## src/rtl/riscv_cpu_pkg.sv

```systemverilog
// Shared fetch-stage types: FSM state encoding and the prefetch buffer entry layout.
package riscv_cpu_pkg;

  localparam int unsigned XlenDefault = 32;

  typedef logic [0:0] fetch_state_t;

  localparam fetch_state_t FetchIdle = 1'b0;
  localparam fetch_state_t FetchRun  = 1'b1;

  typedef struct packed {
    logic [XlenDefault-1:0] pc;
    logic [XlenDefault-1:0] instr;
  } fetch_entry_t;

endpackage

```

## src/rtl/fetch_fifo.sv

```systemverilog
// Prefetch buffer: circular FIFO with push/pop/flush; head is read combinationally from storage.
module fetch_fifo #(
  parameter int unsigned Depth = 4,
  parameter int unsigned Width = 64
) (
  input  logic                   clk_i,
  input  logic                   rst_ni,
  input  logic                   push_i,
  input  logic [Width-1:0]       wdata_i,
  input  logic                   pop_i,
  input  logic                   flush_i,
  output logic [Width-1:0]       rdata_o,
  output logic [$clog2(Depth):0] count_o,
  output logic                   full_o,
  output logic                   empty_o
);

  localparam int unsigned PtrW = $clog2(Depth);
  localparam int unsigned CntW = PtrW + 1;

  logic [Width-1:0] mem_q [Depth];
  logic [PtrW-1:0]  wptr_q, wptr_d;
  logic [PtrW-1:0]  rptr_q, rptr_d;
  logic [CntW-1:0]  count_q, count_d;
  logic             push_en, pop_en;

  assign empty_o = (count_q == '0);
  assign full_o  = (count_q == CntW'(Depth));
  assign count_o = count_q;
  assign push_en = push_i & ~flush_i & ~full_o;
  assign pop_en  = pop_i & ~flush_i & ~empty_o;

  // Empty head reads as zero so stale storage never leaks onto the outputs.
  assign rdata_o = empty_o ? '0 : mem_q[rptr_q];

  always_comb begin
    wptr_d  = wptr_q;
    rptr_d  = rptr_q;
    count_d = count_q;
    if (flush_i) begin
      wptr_d  = '0;
      rptr_d  = '0;
      count_d = '0;
    end else begin
      if (push_en) wptr_d = wptr_q + PtrW'(1);
      if (pop_en)  rptr_d = rptr_q + PtrW'(1);
      count_d = count_q + CntW'(push_en) - CntW'(pop_en);
    end
  end

  always_ff @(posedge clk_i or negedge rst_ni) begin
    if (!rst_ni) begin
      wptr_q  <= '0;
      rptr_q  <= '0;
      count_q <= '0;
    end else begin
      wptr_q  <= wptr_d;
      rptr_q  <= rptr_d;
      count_q <= count_d;
    end
  end

  always_ff @(posedge clk_i) begin
    if (push_en) mem_q[wptr_q] <= wdata_i;
  end

endmodule

```

## src/rtl/fetch_stage.sv

```systemverilog
// Instruction fetch stage: issues in-order word fetches, buffers responses in a prefetch FIFO
// and presents them to ID; redirects flush the buffer and drop in-flight responses.
module fetch_stage
  import riscv_cpu_pkg::*;
#(
  parameter int unsigned FIFO_DEPTH = 4,
  parameter int unsigned XLEN       = 32
) (
  input  logic            clk_i,
  input  logic            rst_ni,
  input  logic [XLEN-1:0] boot_addr_i,
  input  logic            fetch_en_i,
  output logic            instr_req_o,
  output logic [XLEN-1:0] instr_addr_o,
  input  logic            instr_gnt_i,
  input  logic            instr_rvalid_i,
  input  logic [XLEN-1:0] instr_rdata_i,
  input  logic            redirect_i,
  input  logic [XLEN-1:0] redirect_addr_i,
  input  logic            id_ready_i,
  output logic            instr_valid_id_o,
  output logic [XLEN-1:0] instr_rdata_id_o,
  output logic [XLEN-1:0] pc_id_o
);

  localparam int unsigned CntW = $clog2(FIFO_DEPTH) + 1;

  fetch_state_t    state_q, state_d;
  logic [XLEN-1:0] fetch_addr_q, fetch_addr_d;
  logic [CntW-1:0] outstanding_q, outstanding_d;
  logic [CntW-1:0] discard_q, discard_d;

  logic [CntW-1:0]   fifo_count;
  logic              fifo_full, fifo_empty;
  logic              fifo_push, fifo_pop;
  logic [2*XLEN-1:0] fifo_wdata, fifo_rdata;
  logic              unused_fifo_full;

  logic [CntW:0]     occupancy;
  logic [CntW-1:0]   live_cnt;
  logic [XLEN-1:0]   rsp_pc;
  logic              gnt_fire;

  assign unused_fifo_full = fifo_full;

  // Buffer slots already promised: in-flight responses plus entries waiting for ID.
  assign occupancy = (CntW+1)'(outstanding_q) + (CntW+1)'(fifo_count);

  assign instr_req_o  = (state_q == FetchRun) & fetch_en_i & ~redirect_i &
                        (occupancy < (CntW+1)'(FIFO_DEPTH));
  assign instr_addr_o = fetch_addr_q;
  assign gnt_fire     = instr_req_o & instr_gnt_i;

  // Non-discarded in-flight requests are contiguous and end just below fetch_addr_q,
  // so the oldest one's address is recovered without storing per-request addresses.
  assign live_cnt = outstanding_q - discard_q;
  assign rsp_pc   = fetch_addr_q - (XLEN'(live_cnt) << 2);

  assign fifo_push  = instr_rvalid_i & (discard_q == '0) & ~redirect_i;
  assign fifo_pop   = instr_valid_id_o & id_ready_i & ~redirect_i;
  assign fifo_wdata = {rsp_pc, instr_rdata_i};

  assign instr_valid_id_o = ~fifo_empty;
  assign pc_id_o          = fifo_rdata[2*XLEN-1:XLEN];
  assign instr_rdata_id_o = fifo_rdata[XLEN-1:0];

  always_comb begin
    state_d = state_q;
    if ((state_q == FetchIdle) && fetch_en_i) state_d = FetchRun;
  end

  always_comb begin
    fetch_addr_d = fetch_addr_q;
    if (redirect_i) begin
      fetch_addr_d = {redirect_addr_i[XLEN-1:2], 2'b00};
    end else if (state_q == FetchIdle) begin
      fetch_addr_d = {boot_addr_i[XLEN-1:2], 2'b00};
    end else if (gnt_fire) begin
      fetch_addr_d = fetch_addr_q + XLEN'(4);
    end
  end

  always_comb begin
    outstanding_d = outstanding_q + CntW'(gnt_fire) - CntW'(instr_rvalid_i);
    discard_d     = discard_q;
    if (redirect_i) begin
      discard_d = outstanding_d;
    end else if (instr_rvalid_i && (discard_q != '0)) begin
      discard_d = discard_q - CntW'(1);
    end
  end

  always_ff @(posedge clk_i or negedge rst_ni) begin
    if (!rst_ni) begin
      state_q       <= FetchIdle;
      fetch_addr_q  <= '0;
      outstanding_q <= '0;
      discard_q     <= '0;
    end else begin
      state_q       <= state_d;
      fetch_addr_q  <= fetch_addr_d;
      outstanding_q <= outstanding_d;
      discard_q     <= discard_d;
    end
  end

  fetch_fifo #(
    .Depth (FIFO_DEPTH),
    .Width (2 * XLEN)
  ) u_fetch_fifo (
    .clk_i   (clk_i),
    .rst_ni  (rst_ni),
    .push_i  (fifo_push),
    .wdata_i (fifo_wdata),
    .pop_i   (fifo_pop),
    .flush_i (redirect_i),
    .rdata_o (fifo_rdata),
    .count_o (fifo_count),
    .full_o  (fifo_full),
    .empty_o (fifo_empty)
  );

endmodule
```

## config.mk

```make
export PLATFORM = asap7
export DESIGN_NAME = fetch_stage
export DESIGN_NICKNAME = d
export VERILOG_FILES = /design/src/rtl/riscv_cpu_pkg.sv /design/src/rtl/fetch_fifo.sv /design/src/rtl/fetch_stage.sv
export SDC_FILE = /design/constraint.sdc
export NUM_CORES = 1
export LEC_CHECK = 0
export ABC_AREA = 1
export BUFFER_PORTS_ARGS = -buffer_cell BUFx2_ASAP7_75t_R
export CORE_MARGIN = 2.5
export CORE_UTILIZATION = 58
export CORNER = BC
export CTS_BUF_LIST = BUFx2_ASAP7_75t_R
export CTS_CLUSTER_DIAMETER = 40
export DETAILED_ROUTE_END_ITERATION = 7
export PLACE_DENSITY = 0.81
export SLEW_MARGIN = 20
export SYNTH_ARGS = -nofsm -noshare
export SYNTH_HDL_FRONTEND = slang
export SYNTH_HIERARCHICAL = 1
export SYNTH_MINIMUM_KEEP_SIZE = 0
export SYNTH_SLANG_ARGS = --single-unit
```

## constraint.sdc

```tcl
# times in ps, capacitances in fF
create_clock -name clk_i -period 460 [get_ports clk_i]
set_clock_uncertainty 20 [all_clocks]
set_input_delay 46 -clock clk_i [delete_from_list [all_inputs] [get_ports clk_i]]
set_output_delay 46 -clock clk_i [all_outputs]
set_load 10 [all_outputs]
```

## asap7_excerpts/config.mk

```make
# Some lines of asap7/config.mk
# A value set with ?= is a default, which the design's own settings replace.
export DONT_USE_CELLS          = *x1p*_ASAP7* *xp*_ASAP7*
export DONT_USE_CELLS          += SDF* ICG*
export PLACE_DENSITY ?= 0.60
export MIN_ROUTING_LAYER       ?= M2
export MIN_CLK_ROUTING_LAYER   ?= M4
export MAX_ROUTING_LAYER       ?= M7
```

## asap7_excerpts/tech.lef

```lef
# Some lines of asap7/lef/asap7_tech_1x_201209.lef
LAYER M2
  TYPE ROUTING ;
  DIRECTION HORIZONTAL ;
  WIDTH 0.018 ;
  PITCH 0.045 0.036 ;
END M2
LAYER M3
  TYPE ROUTING ;
  DIRECTION VERTICAL ;
  PITCH 0.036 ;
  WIDTH 0.018 ;
END M3
LAYER M4
  TYPE ROUTING ;
  DIRECTION HORIZONTAL ;
  PITCH 0.048 ;
  WIDTH 0.024 ;
END M4
LAYER M5
  TYPE ROUTING ;
  DIRECTION VERTICAL ;
  PITCH 0.048 ;
  WIDTH 0.024 ;
END M5
LAYER M6
  TYPE ROUTING ;
  DIRECTION HORIZONTAL ;
  PITCH 0.064 ;
  WIDTH 0.032 ;
END M6
LAYER M7
  TYPE ROUTING ;
  DIRECTION VERTICAL ;
  PITCH 0.064 ;
  WIDTH 0.032 ;
  TYPE ROUTING ;
  DIRECTION VERTICAL ;
END M7
# Some lines of asap7/lef/asap7sc7p5t_28_R_1x_220121a.lef
SITE asap7sc7p5t
  CLASS CORE ;
  SIZE 0.054 BY 0.270 ;
END asap7sc7p5t
```

## asap7_excerpts/setRC.tcl

```tcl
# Some lines of asap7/setRC.tcl
# kohm/um and fF/um, for estimates until the routed wires are extracted.
set_layer_rc -layer M2 -resistance 4.62311E-02 -capacitance 1.84542E-01
set_layer_rc -layer M3 -resistance 3.63251E-02 -capacitance 1.53955E-01
set_layer_rc -layer M4 -resistance 2.03083E-02 -capacitance 1.89434E-01
set_layer_rc -layer M5 -resistance 1.93005E-02 -capacitance 1.71593E-01
set_layer_rc -layer M6 -resistance 1.18619E-02 -capacitance 1.76146E-01
set_layer_rc -layer M7 -resistance 1.25311E-02 -capacitance 1.47030E-01
set_wire_rc -signal -resistance 3.23151E-02 -capacitance 1.73323E-01
set_wire_rc -clock -resistance 5.13971E-02 -capacitance 1.44549E-01
```

## asap7_excerpts/cells.lib

```liberty
/* Excerpt of the cell library that the flow read, with its values unchanged. It holds, for a
   selection of cell families, the type with the most total area after synthesis (run 1). Some cells
   of the worst setup path after synthesis (run 1) are included. Delay tables are given for some
   arcs of that path. Where several tables fit an arc's edges, the slowest sets its delay; tables
   that set no delay on this path are left out. The other tables are samples, cut to their first
   index points. Units and nominal conditions, the same in each file, are given once. Other cells,
   attributes and tables are omitted. */
/* asap7/lib/NLDM/asap7sc7p5t_AO_RVT_FF_nldm_211120.lib.gz */
library (asap7sc7p5t_AO_RVT_FF_nldm_211120) {
  delay_model : table_lookup;
  capacitive_load_unit (1,ff);
  leakage_power_unit : "1pW";
  time_unit : "1ps";
  voltage_unit : "1V";
  input_threshold_pct_fall : 50;
  input_threshold_pct_rise : 50;
  nom_temperature : 0;
  nom_voltage : 0.77;
  output_threshold_pct_fall : 50;
  output_threshold_pct_rise : 50;
  slew_lower_threshold_pct_fall : 10;
  slew_lower_threshold_pct_rise : 10;
  slew_upper_threshold_pct_fall : 90;
  slew_upper_threshold_pct_rise : 90;
  operating_conditions (PVT_0P77V_0C) {
    process : 1;
    temperature : 0;
    voltage : 0.77;
  }
  cell (AO21x1_ASAP7_75t_R) {
    area : 0.08748;
    leakage_power () {
      value : 82.0151;
    }
    pin (Y) {
      direction : output;
      function : "(A1 * A2) + (B)";
    }
    pin (A1) {
      direction : input;
      capacitance : 0.620008;
    }
    pin (A2) {
      direction : input;
      capacitance : 0.634173;
    }
    pin (B) {
      direction : input;
      capacitance : 0.634463;
    }
  }
}
/* asap7/lib/NLDM/asap7sc7p5t_INVBUF_RVT_FF_nldm_220122.lib.gz */
library (asap7sc7p5t_INVBUF_RVT_FF_nldm_211120) {
  cell (BUFx2_ASAP7_75t_R) {
    area : 0.0729;
    leakage_power () {
      value : 86.9786;
    }
    pin (Y) {
      direction : output;
      function : "A";
    }
    pin (A) {
      direction : input;
      capacitance : 0.577042;
    }
  }
}
/* asap7/lib/NLDM/asap7sc7p5t_OA_RVT_FF_nldm_211120.lib.gz */
library (asap7sc7p5t_OA_RVT_FF_nldm_211120) {
  lu_table_template (delay_template_7x7_x1) {
    variable_1 : input_net_transition;
    variable_2 : total_output_net_capacitance;
  }
  cell (OA21x2_ASAP7_75t_R) {
    area : 0.10206;
    leakage_power () {
      value : 118.393;
    }
    pin (Y) {
      direction : output;
      function : "(A1 * B) + (A2 * B)";
    }
    pin (A1) {
      direction : input;
      capacitance : 0.618357;
    }
    pin (A2) {
      direction : input;
      capacitance : 0.64849;
    }
    pin (B) {
      direction : input;
      capacitance : 0.636321;
    }
  }
  cell (OAI21x1_ASAP7_75t_R) {
    area : 0.11664;
    pin (Y) {
      direction : output;
      function : "(!A1 * !A2) + (!B)";
      timing () {
        related_pin : "B";
        timing_sense : negative_unate;
        timing_type : combinational;
        when : "(!A1 * A2)";
        cell_fall (delay_template_7x7_x1) {
          index_1 ("5, 10, 20, 40, 80, 160, 320");
          index_2 ("0.72, 1.44, 2.88, 5.76, 11.52, 23.04, 46.08");
          values ( \
            "6.41503, 7.94793, 10.8912, 16.7177, 28.2227, 51.147, 97.0031", \
            "7.78411, 9.36725, 12.2977, 18.1639, 29.6751, 52.5956, 98.4508", \
            "9.66994, 11.7389, 15.2334, 21.1872, 32.652, 55.5896, 101.466", \
            "12.1052, 14.8063, 19.3571, 26.8192, 38.8282, 61.7045, 107.501", \
            "15.1958, 18.5703, 24.6103, 34.2527, 49.8587, 74.4561, 119.809", \
            "19.0765, 23.6156, 31.3625, 44.044, 64.2325, 95.8091, 145.462", \
            "23.9002, 29.6323, 39.6863, 56.1053, 82.5741, 124.173, 187.561" \
          );
        }
      }
    }
    pin (A1) {
      direction : input;
      capacitance : 1.23921;
    }
    pin (A2) {
      direction : input;
      capacitance : 1.07892;
    }
    pin (B) {
      direction : input;
      capacitance : 1.37889;
    }
  }
}
/* asap7/lib/NLDM/asap7sc7p5t_SIMPLE_RVT_FF_nldm_211120.lib.gz */
library (asap7sc7p5t_SIMPLE_RVT_FF_nldm_250407) {
  lu_table_template (delay_template_7x7) {
    variable_1 : input_net_transition;
    variable_2 : total_output_net_capacitance;
  }
  cell (NAND2x1_ASAP7_75t_R) {
    area : 0.08748;
    cell_leakage_power : 73.0228;
    leakage_power () {
      value : 73.0228;
    }
    pin (Y) {
      direction : output;
      function : "(!A) + (!B)";
      timing () {
        related_pin : "B";
        timing_sense : negative_unate;
        timing_type : combinational;
        cell_rise (delay_template_7x7) {
          index_1 ("5, 10, 20, 40, 80, 160, 320");
          index_2 ("0.72, 1.44, 2.88, 5.76, 11.52, 23.04, 46.08");
          values ( \
            "6.22961, 8.31209, 12.2772, 19.9626, 35.14, 65.3641, 125.764", \
            "7.80387, 9.91639, 13.8902, 21.6295, 36.8554, 67.1283, 127.512", \
            "10.0462, 12.84, 17.2648, 25.0184, 40.2995, 70.6058, 131.058", \
            "13.3297, 16.99, 22.7989, 31.8865, 47.2529, 77.6117, 138.115", \
            "18.2496, 23.0692, 30.6842, 42.7136, 61.0688, 91.7357, 152.261", \
            "25.8527, 32.0535, 42.1948, 58.0262, 82.2779, 119.461, 180.477", \
            "38.1517, 46.3585, 59.5284, 80.5217, 112.785, 161.697, 236.168" \
          );
        }
      }
    }
    pin (A) {
      direction : input;
      capacitance : 1.07898;
    }
    pin (B) {
      direction : input;
      capacitance : 1.08055;
    }
  }
}
/* asap7/lib/NLDM/asap7sc7p5t_SEQ_RVT_FF_nldm_220123.lib */
library (asap7sc7p5t_SEQ_RVT_FF_nldm_220123) {
  power_lut_template (passive_power_template_7x1) {
    variable_1 : input_transition_time;
  }
  cell (DFFHQNx1_ASAP7_75t_R) {
    area : 0.2916;
    leakage_power () {
      value : 150.698;
    }
    pin (QN) {
      direction : output;
      function : "IQN";
    }
    pin (CLK) {
      direction : input;
      capacitance : 0.52201;
      internal_power () {
        when : "(!D * !QN)";
        fall_power (passive_power_template_7x1) {
          index_1 ("5, 10");
          values ( \
            "0.729938, 0.724046" \
          );
        }
      }
    }
    pin (D) {
      direction : input;
      capacitance : 0.62135;
    }
    ff (IQN,IQNN) {
      clocked_on : "CLK";
      next_state : "!D";
    }
  }
}
```

## After elaboration in Yosys (flattened, before gate mapping)

Memory sizes are Yosys's and may differ from the RTL's.
Cells that the tools add are included.

- Register bits after elaboration: 46
- RAM bits: 256
- Input bits: 103
- Output and inout bits: 98
- Memories kept: 1

Memories:

| memory | words | bits a word | read ports | clocked after memory_dff | wr ports | RTL line | source |
|---|---|---|---|---|---|---|---|
| u_fetch_fifo.mem_q | 4 | 64 | 1 | 0 | 1 | fetch_fifo.sv:21 | `logic [Width-1:0] mem_q [Depth];` |

- $add $sub $neg: 11
- $lt $le $gt $ge: 1
- Equality and inequality tests: 2
- Muxes and demuxes: 13
- Bitwise gates (word level): 16
- Reductions and logical operators: 8

Operators with widths:

| kind | number |
|---|---|
| two-way mux 32 bit | 3 |
| two-way mux 64 bit | 1 |
| adder 32 x 3 -> 32 bit (second input constant) | 1 |
| subtractor 32 x 5 -> 32 bit | 1 |
| bitwise AND 1 bit | 12 |
| two-way mux 3 bit | 3 |
| two-way mux 2 bit | 4 |
| adder 3 x 1 -> 3 bit | 2 |
| zero test 3 bit | 2 |
| nonzero test 2 bit | 3 |
| subtractor 3 x 1 -> 3 bit | 2 |
| adder 2 x 1 -> 2 bit (second input constant) | 2 |
| adder 3 x 3 -> 4 bit | 1 |
| < comparator 4 x 3 -> 1 bit (second input constant) | 1 |
| NOT 1 bit | 4 |
| == test 3 bit (second input constant) | 1 |
| inequality test 3 x 2 -> 1 bit (second input constant) | 1 |
| nonzero test 3 bit | 1 |
| subtractor 3 x 1 -> 3 bit (second input constant) | 1 |
| subtractor 3 bit | 1 |
| logical AND 1 bit | 2 |
| two-way mux 1 bit | 2 |

## Depth between registers and ports, before layout

Gate-level depths: netlist (run 1).

- Word-level depth: 8
- Depth in mapped cells: 15

## By module

The synthesis (run 1) kept the hierarchy.

By module, submodules not included:

| module | instances | cells each | area each (um^2) |
|---|---|---|---|
| fetch_fifo | 1 | 1252 | 170.061 |
| fetch_stage | 1 | 553 | 62.373 |

## Worst setup path before layout (run 1)

OpenSTA, ideal clock, no wires.

- Path type: register to register
- Start: register outstanding_q[0]
- End: memory u_fetch_fifo.mem_q[0][58]
- Arrival: 323.2 ps
- Data required time: 425.0 ps
- Slack: 101.8 ps
- Cell stages (with the launch flop): 14
- Buffers on the path: 0
- Period minus slack after synthesis: 358.2 ps
- Cell sequence: DFFASRHQNx1 > INVx1 > NOR2x1 > FAx1 > INVx1 > FAx1 > INVx1 > OAI21x1 > NAND2x1 > NOR2x1 > NAND2x1 > NOR2x1 > XOR2x2 > OA21x2

- Word-level cells in the longest chain between the ends: 2

Ends and longest elaborated chain:

| element | RTL line | source |
|---|---|---|
| from (decl) | fetch_stage.sv:30 | `logic [CntW-1:0] outstanding_q, outstanding_d;` |
| from (signal assigned) | fetch_stage.sv:102 | `outstanding_q <= outstanding_d;` |
| subtractor 3 bit | fetch_stage.sv:56 | `assign live_cnt = outstanding_q - discard_q;` |
| subtractor 32 x 5 -> 32 bit | fetch_stage.sv:57 | `assign rsp_pc = fetch_addr_q - (XLEN'(live_cnt) << 2);` |
| named net rsp_pc[26] | fetch_stage.sv:41 | `logic [XLEN-1:0] rsp_pc;` |
| to (decl) | fetch_fifo.sv:21 |  |

The timed path passes the listed nets, and every way through them passes these cells.

## Worst setup path after layout (run 1)

- Start: register u_fetch_fifo.rptr_q[0]
- End: output instr_rdata_id_o[14]

- Word-level cells in the longest chain between the ends: 2

Ends and longest elaborated chain:

| element | RTL line | source |
|---|---|---|
| from (decl) | fetch_fifo.sv:23 | `logic [PtrW-1:0] rptr_q, rptr_d;` |
| from (signal assigned) | fetch_fifo.sv:58 | `rptr_q <= rptr_d;` |
| memory read (4 x 64 bit) | -- |  |
| two-way mux 64 bit | fetch_fifo.sv:34 | `assign rdata_o = empty_o ? '0 : mem_q[rptr_q];` |
| to (decl) | fetch_stage.sv:22 | `output logic [XLEN-1:0] instr_rdata_id_o,` |

Every way passes these cells.

## Use of the excerpt's cells after synthesis (run 1)

Cells by type:

| cell | number | area (um^2) |
|---|---|---|
| DFFHQNx1 | 256 | 74.650 |
| NAND2x1 | 313 | 27.381 |
| OA21x2 | 263 | 26.842 |
| AO21x1 | 284 | 24.844 |
| BUFx2 | 81 | 5.905 |
| OAI21x1 | 34 | 3.966 |
| types not in the excerpt (31) | 574 | 68.847 |
| all cells | 1805 | 232.434 |

## Worst setup path after synthesis (run 1), arc by arc

OpenSTA, ideal clock, no wires.

- Path type: register to register
- Clock arrival at the launching flip-flop: 0.0 ps

Arcs:

| cell | pins | edges | slew at the input (ps) | fanout | load (fF) | arc delay (ps) |
|---|---|---|---|---|---|---|
| DFFASRHQNx1 | CLK to QN | rise to fall | 0.0 | 3 | 3.00 | 45.6 |
| INVx1 | A to Y | fall to rise | 27.4 | 4 | 4.04 | 21.3 |
| NOR2x1 | B to Y | rise to fall | 29.4 | 1 | 1.65 | 13.6 |
| FAx1 | CI to SN | fall to fall | 15.4 | 3 | 2.87 | 56.4 |
| INVx1 | A to Y | fall to rise | 50.7 | 1 | 1.65 | 17.8 |
| FAx1 | CI to CON | rise to fall | 21.7 | 2 | 1.76 | 20.3 |
| INVx1 | A to Y | fall to rise | 35.6 | 1 | 1.38 | 14.2 |
| OAI21x1 | B to Y | rise to fall | 17.2 | 4 | 3.81 | 16.3 |
| NAND2x1 | B to Y | fall to rise | 26.3 | 3 | 3.13 | 19.7 |
| NOR2x1 | B to Y | rise to fall | 28.5 | 7 | 6.15 | 26.0 |
| NAND2x1 | B to Y | fall to rise | 35.3 | 2 | 2.02 | 18.2 |
| NOR2x1 | B to Y | rise to fall | 21.3 | 1 | 1.00 | 10.0 |
| XOR2x2 | A to Y | fall to rise | 10.8 | 4 | 2.44 | 27.0 |
| OA21x2 | A1 to Y | rise to rise | 13.1 | 1 | 0.62 | 16.7 |

- Arrival: 323.2 ps
- Data required time: 425.0 ps
- Slack: 101.8 ps

==> results of run 1 <==
-- report_power, final --
part,total [W],internal (W),leakage (nW),switching [W]
clock,0.000547,0.000202,3.26,0.000345
sequential,0.00132,0.00119,37.6,0.000123
combinational,0.00108,0.000546,134,0.000530
total,0.00294,0.00194,175,0.000998
-- stage by stage --
stage	power (W)	worst slack [ps]	instances	area (sq um)
floorplan	0.00221	102	1855	235
global placement	0.00232	78.9	2078	243
detailed placement	0.00233	78.4	2078	243
CTS	0.00293	78.4	2444	270
global route	0.00303	51.0	2471	272
finish	0.00294	75.5	2471	272
-- layout make-up --
class                      instances  area, sq um  share of cell area [%]
clock inverter                     9        0.452                   0.166
inverter                         124         5.61                    2.06
timing repair buffer             529         39.6                    14.6
sequential                       300         91.3                    33.6
tap                              146         4.26                    1.57
clock buffer                      70         5.10                    1.88
multi-input combinational       1239          123                    45.3
tie                               54         2.36                   0.869
-- layer usage --
| metal | vias to the layer above | track usage [%] |
|---|---|---|
| M3 | 1122 | 21.0 |
| M6 | 0 | 0 |
| M5 | 0 | 2.44 |
| M4 | 171 | 4.54 |
| M1 | 6950 | - |
| M7 | - | 0 |
| M2 | 9623 | 21.9 |
-- worst paths after layout --
path | to | startpoint | slack, ps | cells after the start
worst max-delay path | instr_rdata_id_o[14] | u_fetch_fifo/rptr_q[0]$_DFFE_PN0P_ | 76 | 5
max in group asynchronous | instr_addr_o[24]$_DFFE_PN0P_ | rst_ni | 369 | 4
worst min register to register | u_fetch_fifo/mem_q[3][33]$_DFFE_PP_ | u_fetch_fifo/mem_q[3][33]$_DFFE_PP_ | 25 | 2
min in group asynchronous | u_fetch_fifo/count_o[2]$_DFF_PN0_ | rst_ni | 8 | 4
worst max register to register | u_fetch_fifo/mem_q[0][58]$_DFFE_PP_ | outstanding_q[0]$_DFF_PN0_ | 80 | 13
worst min-delay path | instr_addr_o[11]$_DFFE_PN0P_ | redirect_addr_i[11] | 8 | 7
-- worst max-delay path, cell delays in order (launching register included) --
cell         delay [ps]
DFFASRHQNx1          54
BUFx6f               35
AO21x1               37
AO21x1               19
AOI21x1               9
BUFx2                32
-- flip-flops by register name (all words and copies together), names as in the netlist --
register,cells
u_fetch_fifo/count_o,3
discard_q,3
u_fetch_fifo/mem_q,256
outstanding_q,3
u_fetch_fifo/rptr_q,2
state_q,1
instr_addr_o,30
u_fetch_fifo/wptr_q,2
==> impl_metrics.yaml, run 1 <==
status:
  outcome: "completed"
place:
  place_hpwl_mm: 3.33
  gp_congestion: 0.596
  io_buffers: 194
sta:
  worstMarginPinSlew_ps: 232
  fmax_ghz: 2.60
  holdWs_ps: 7.91
  fin_crit_sh_pct: 83.6
  rsz0062_at_grt: "false"
  setup_viol: 0
  hold_viol_final: 0
  finalSetupTns_ps: 0
  final.min_clock_period_ps: 384
  maxSlewViolCount: 0
  relSlewSlack_pct: 27.4
global_routing:
  grt_first_pass_wirelength_mm: 8.46
  grt_pass1_vias: 16300
  grt_overflow: 0
  grt_usage_pct: 10.2
  grt_max_degree: 132
floorplanning:
  dieArea_sq_um: 626
  initial_core_util_pct: 59.2
  rows: 73
  fp.dieH_um: 25.0
  fp.coreArea_sq_um: 393
  ioPinCount: 201
  die_x_um: 25.0
clock_tree:
  cts_hold_buf: 287
  clk_latency_ps: 77
  cts_buffer_depth: 3
  postCtsSetupBuffers: 0
  cts_inserted_buffers: 52
  cts_tree: "done"
  root_buffer: "BUFx2"
  clock-sinks: 300
  clk_pin_slew_ps: 20
  h-tree-depth: 2
  postCtsResizedCells: 0
route:
  ant_nets: 0
  dr_wl_m4_um: 703
  vias: 17900
  m2Wirelength_mm: 1.92
  firstDrtPassIters: 4
  top_layer: "M5"
  drcViolationCount: 0
  routed-wl-m3_mm: 2.68
  routedWlPerCell_um: 2.21
  drt-initial-drc-count: 373
  drt-total-wl_mm: 5.47
  vias_per_cell: 7.23
pwr:
  leakagePower_nw: 175
  power_density_mw_per_mm2: 10800
  worst_ir_drop_vdd_mv: 3.68
cells_and_area:
  fin_nets: 2407
  drive_gt1_share_pct: 41.7
  n_antenna_cell: 0
  fillerInstances: 1959
  post-route-util_pct: 69.2
  final_common_cell: "BUFx2"
  final_cell_mix: "BUFx2, NAND2x1, AO21x1"
  syn_to_final_growth_pct: 17.0
setup_path:
  cp_data_arrival_time_ps: 318
  required_ps: 394
  critPathKind: "flop to output pin"
  critPathMaxFanout: 131
  end_kind: "output pin"
  startpoint_type: "flop"
min_path:
  hp-class: "primary input to flop"
logic_synthesis:
  syn_inst: 1804
  synth_area_sq_um: 232
  yosys_warnings: 33
  avgSynthCellArea_sq_um: 0.129
job:
  cap_violations: 0
Power figures use the tool's default switching activity.
==> inputs of run 2 (changes only) <==
--- a/config.mk
+++ b/config.mk
@@ -8,12 +8,12 @@
 export ABC_AREA = 1
 export BUFFER_PORTS_ARGS = -buffer_cell BUFx2_ASAP7_75t_R
 export CORE_MARGIN = 2.5
-export CORE_UTILIZATION = 58
+export CORE_UTILIZATION = 55
 export CORNER = BC
 export CTS_BUF_LIST = BUFx2_ASAP7_75t_R
 export CTS_CLUSTER_DIAMETER = 40
 export DETAILED_ROUTE_END_ITERATION = 7
-export PLACE_DENSITY = 0.81
+export PLACE_DENSITY = 0.8
 export SLEW_MARGIN = 20
 export SYNTH_ARGS = -nofsm -noshare
 export SYNTH_HDL_FRONTEND = slang
==> constraint.sdc (replaced) <==
# times in ps, capacitances in fF
create_clock -name clk_i -period 320 [get_ports clk_i]
set_clock_uncertainty 20 [all_clocks]
set_input_delay 32 -clock clk_i [delete_from_list [all_inputs] [get_ports clk_i]]
set_output_delay 32 -clock clk_i [all_outputs]
set_load 10 [all_outputs]
==> impl_metrics.yaml, run 2 (synthesis gave the netlist of run 1 again) <==
status:
  outcome: "complete, but fails checks"
  violations: "negative setup slack"
cells_and_area:
  final_cell_mix: "BUFx2, NAND2x1, AO21x1"
  final_common_cell: "BUFx2"
  multi_input_area_sq_um: 124
  regMostFlops: "u_fetch_fifo/mem_q"
  largest_reg_flops: 256
  fin_nets: 2537
  syn_to_final_growth_pct: 24.4
  drive_gt1_share_pct: 45.4
  fin_area_sq_um: 289
  fin_cells: 2610
  n_antenna_cell: 0
  fillerInstances: 2020
  register_area_sq_um: 91.3
floorplanning:
  rows: 75
  die_x_um: 25.6
  initial_core_util_pct: 56.1
  ioPinCount: 201
  fp.dieH_um: 25.6
  fp.coreArea_sq_um: 414
  dieArea_sq_um: 653
route:
  ant_nets: 0
  vias_per_cell: 7.17
  drt-total-wl_mm: 5.99
  m2Wirelength_mm: 2.07
  drcViolationCount: 0
  firstDrtPassIters: 4
  dr_wl_m4_um: 738
  routed-wl-m3_mm: 2.99
  vias: 18700
  routedWlPerCell_um: 2.29
  drt-initial-drc-count: 278
pwr:
  p_total_w: 0.00433
  power_density_mw_per_mm2: 15000
  worst_ir_drop_vdd_mv: 5.28
  leakagePower_nw: 197
sta:
  final.min_clock_period_ps: 331
  fmax_ghz: 3.02
  rsz0062_at_grt: "true"
  maxSlewViolCount: 0
  hold_viol_final: 0
  holdWs_ps: 7.02
  fin_crit_sh_pct: 104
  fin_ws_ps: -11.3
  setup_viol: 16
  finalSetupTns_ps: -69.3
  relSlewSlack_pct: 49.2
  worstMarginPinSlew_ps: 162
clock_tree:
  clk_latency_ps: 76
  clock-sinks: 300
  cts_tree: "done"
  cts_buffer_depth: 3
  h-tree-depth: 2
  root_buffer: "BUFx2"
  cts_inserted_buffers: 50
  clk_pin_slew_ps: 20
place:
  place_hpwl_mm: 3.56
  dp_cells: 2119
  io_buffers: 194
  gp_congestion: 0.564
  place_area_sq_um: 248
global_routing:
  grt_pass1_vias: 17500
  grt_overflow: 0
  grt_first_pass_wirelength_mm: 9.01
  grt_usage_pct: 10.5
  grt_max_degree: 66
setup_path:
  end_kind: "output pin"
  required_ps: 268
  r2r_slack_ps: 2
  startpoint_type: "flop"
  critPathKind: "flop to output pin"
  cp_data_arrival_time_ps: 279
  critPathMaxFanout: 65
job:
  cap_violations: 0
min_path:
  hp-class: "primary input to flop"
## run 2: changes by cell type in the layout (fill, tap and decap cells not counted), sizes merged
cell and delta:
INV +3, CKINVDC +1, BUF +131
## run 2: what timing repair did
item / CTS / global route
endpoints found under the setup margin: 64 / 132
hold buffers: 384 / 1
hold endpoints to repair: 213 / 2
cloned: 4 / 8
pin swaps: 0 / 10
setup buffers: 4 / 10
resized for setup: 71 / 111
## run 2: per-layer routing
metal  vias to the layer above  global-route usage [%]  share of wire (%)
M7                           -                       0              0.084
M6                           3                       0                  0
M2                       10000                    22.4                 35
M5                           3                    2.55                3.1
M1                        7215                       -                  -
M4                         186                    4.06                 12
M3                        1287                    21.9                 50
## run 2: per-stage QoR
stage | utilization [%] | setup slack [ps]
after floorplan | - | -28.3
after global placement | 59.7 | 2.97
after detailed placement | 59.7 | 5.25
after CTS | 68.4 | -0.842
after global routing | 69.8 | -21.7
final | 69.8 | -11.3
## run 2: path summary, 6_finish.rpt
check | startpoint | to | cells after the start
worst max register to register | u_fetch_fifo/count_o[1]$_DFF_PN0_ | u_fetch_fifo/count_o[2]$_DFF_PN0_ | 16
worst min register to register | instr_addr_o[29]$_DFFE_PN0P_ | instr_addr_o[29]$_DFFE_PN0P_ | 1
max in group asynchronous | rst_ni | instr_addr_o[24]$_DFFE_PN0P_ | 6
worst max-delay path | u_fetch_fifo/rptr_q[1]$_DFFE_PN0P_ | pc_id_o[21] | 5
worst min-delay path | redirect_addr_i[28] | instr_addr_o[28]$_DFFE_PN0P_ | 9
min in group asynchronous | rst_ni | state_q$_DFFE_PN0P_ | 6
## run 2: power breakdown
| group | total [W] | switching (W) | leakage (nW) | internal, W |
|---|---|---|---|---|
| Sequential | 0.00188 | 0.000166 | 37.6 | 0.00171 |
| Combinational | 0.00164 | 0.000794 | 156 | 0.000848 |
| Clock | 0.000810 | 0.000514 | 3.42 | 0.000295 |
## run 2: area by class of cell
cell class                 instances  share of cell area [%]
tie                               54                   0.817
multi-input combinational       1239                    42.7
timing repair inverter             1                  0.0202
clock inverter                    12                   0.237
tap                              150                    1.51
clock buffer                      70                    1.77
timing repair buffer             660                    19.3
inverter                         124                    2.06
sequential                       300                    31.6
## run 2: critical path, cell delays in order (launching register included)
cell,delay [ps]
DFFASRHQNx1,57
BUFx10,34
AO21x1,28
AO21x1,17
AOI21x1,9
BUFx2,27
==> inputs of run 3 (changes only) <==
==> constraint.sdc (replaced) <==
# times in ps, capacitances in fF
create_clock -name clk_i -period 320 [get_ports clk_i]
set_clock_uncertainty 20 [all_clocks]
set_input_delay 0 -clock clk_i [delete_from_list [all_inputs] [get_ports clk_i]]
set_output_delay 0 -clock clk_i [all_outputs]
set_load 10 [all_outputs]
==> impl_metrics.yaml, run 3 (synthesis gave the netlist of run 1 again) <==
setup_path:
  required_ps: 300
  end_kind: "output pin"
  r2r_slack_ps: -3
  r2r_start: "u_fetch_fifo/count_o[0]$_DFF_PN0_"
  path_cells: "BUFx3 -> BUFx16f -> AO21x1 -> AO21x1 -> AOI21x1 -> BUFx2"
  critPathMaxFanout: 131
  startpoint_type: "flop"
  cp_top_family: "buffers and inverters"
  crit_path_end: "instr_rdata_id_o[22]"
  cp_data_arrival_time_ps: 305
  cpPeakStageDelay_ps: 56
  ff2ff_path_depth: 15
  path_buf_inv: 3
  critPathSlowestCell: "DFFASRHQNx1"
  critPathKind: "flop to output pin"
  cp-startpoint: "u_fetch_fifo/rptr_q[0]$_DFFE_PN0P_"
  rr_endpoint: "instr_addr_o[25]$_DFFE_PN0P_"
  worst-path-stages: 6
  crit_top_cell: "AO21x1"
pwr:
  p_total_w: 0.00443
  leakagePower_nw: 196
  worst_ir_drop_vdd_mv: 5.18
  power_density_mw_per_mm2: 14800
route:
  drt-total-wl_mm: 6.43
  vias_per_cell: 7.08
  routedWlPerCell_um: 2.29
  firstDrtPassIters: 4
  drt-initial-drc-count: 350
  vias: 19900
  drcViolationCount: 0
  ant_nets: 0
floorplanning:
  fp.coreArea_sq_um: 414
  ioPinCount: 201
  rows: 75
  initial_core_util_pct: 56.1
  dieArea_sq_um: 653
  fp.dieH_um: 25.6
  die_x_um: 25.6
place:
  place_hpwl_mm: 3.51
  dp_cells: 2110
  io_buffers: 194
  gp_congestion: 0.576
global_routing:
  grt_usage_pct: 10.4
  grt_overflow: 0
  grt_first_pass_wirelength_mm: 8.99
  grt_pass1_vias: 17500
  grt_max_degree: 132
sta:
  holdWs_ps: 6.20
  setup_viol: 13
  maxSlewViolCount: 0
  fmax_ghz: 3.07
  fin_crit_sh_pct: 102
  worstMarginPinSlew_ps: 167
  relSlewSlack_pct: 47.7
  final.min_clock_period_ps: 325
  rsz0062_at_grt: "true"
  hold_viol_final: 0
  fin_ws_ps: -5.44
cells_and_area:
  drive_gt1_share_pct: 49.4
  multi_input_area_sq_um: 123
  largest_reg_flops: 256
  fin_cells: 2811
  final_cell_mix: "BUFx2, NAND2x1, AO21x1"
  syn_to_final_growth_pct: 28.6
  fillerInstances: 1836
  final_common_cell: "BUFx2"
  fin_nets: 2735
  n_antenna_cell: 0
  regMostFlops: "u_fetch_fifo/mem_q"
  register_area_sq_um: 91.3
clock_tree:
  cts_tree: "done"
  h-tree-depth: 2
  clock-sinks: 300
  cts_inserted_buffers: 52
  clk_latency_ps: 78
  root_buffer: "BUFx2"
  clk_pin_slew_ps: 20
  cts_buffer_depth: 3
min_path:
  worstHoldStart: "instr_gnt_i"
  hp-class: "primary input to flop"
job:
  cap_violations: 0
status:
  outcome: "complete, but fails checks"
  violations: "negative setup slack"
-- run 3: worst min path at each step --
| stage | to | slack [ps] | cells after the start |
|---|---|---|---|
| global placement | state_q$_DFFE_PN0P_ | -1 | 2 |
| floorplan | discard_q[0]$_DFFE_PN0P_ | -37 | 0 |
| finish | outstanding_q[1]$_DFF_PN0_ | 6 | 11 |
| global route | u_fetch_fifo/mem_q[2][25]$_DFFE_PP_ | 0.4 | 9 |
| CTS | instr_addr_o[31]$_DFFE_PN0P_ | -64 | 6 |
| detailed placement | state_q$_DFFE_PN0P_ | -1 | 2 |
-- run 3: worst reg2reg max path, delay by kind of cell (launching register included) --
| kind | cells | stage delay [ps] |
|---|---|---|
| AO/OA/AOI/OAI | 2 | 27 |
| buffers and inverters | 7 | 118 |
| flip-flops | 1 | 51 |
| AND/OR/NAND/NOR | 6 | 89 |
-- run 3: power breakdown --
group	internal, W	switching, W	total, W
sequential	0.00171	0.000170	0.00188
clock	0.000313	0.000528	0.000841
combinational	0.000885	0.000818	0.00170
-- run 3: routing by layer --
layer  up-vias  wire length (um)  global-route usage, %
M7           -                 0                      0
M6           2                 0                      0
M5           4               221                   1.76
M4         251               830                   4.51
M3        1481              3250                   21.9
M2       10500              2120                   22.1
M1        7614                 -                      -
-- run 3: layout make-up --
type                            count  area share [%]
Multi-Input combinational cell   1239            41.3
Timing Repair Buffer              856            21.9
Timing Repair inverter              1          0.0195
Clock inverter                     13           0.249
Inverter                          124            1.90
Sequential cell                   300            30.6
Tap cell                          150            1.46
Clock buffer                       74            1.81
Tie cell                           54           0.790
-- run 3: timing repair --
action | 4_1_cts | 5_1_grt
setup endpoints to repair | 5 | 144
gates cloned | 0 | 2
setup buffers | 0 | 9
hold buffers | 443 | 160
gates resized for setup | 1 | 32
endpoints found under the hold margin | 221 | 71
pin swaps | 0 | 5
-- run 3: stage by stage --
step	worst slack [ps]	TNS, ps	utilization (%)	area, sq um
2_1_floorplan	-28.3	-835	-	235
3_3_place_gp	4.75	0	59.5	247
3_5_place_dp	3.77	0	59.5	247
4_1_cts	1.55	0	68.8	285
5_1_grt	-3.38	-35.9	72.1	299
6_report	-5.44	-37.8	72.1	299
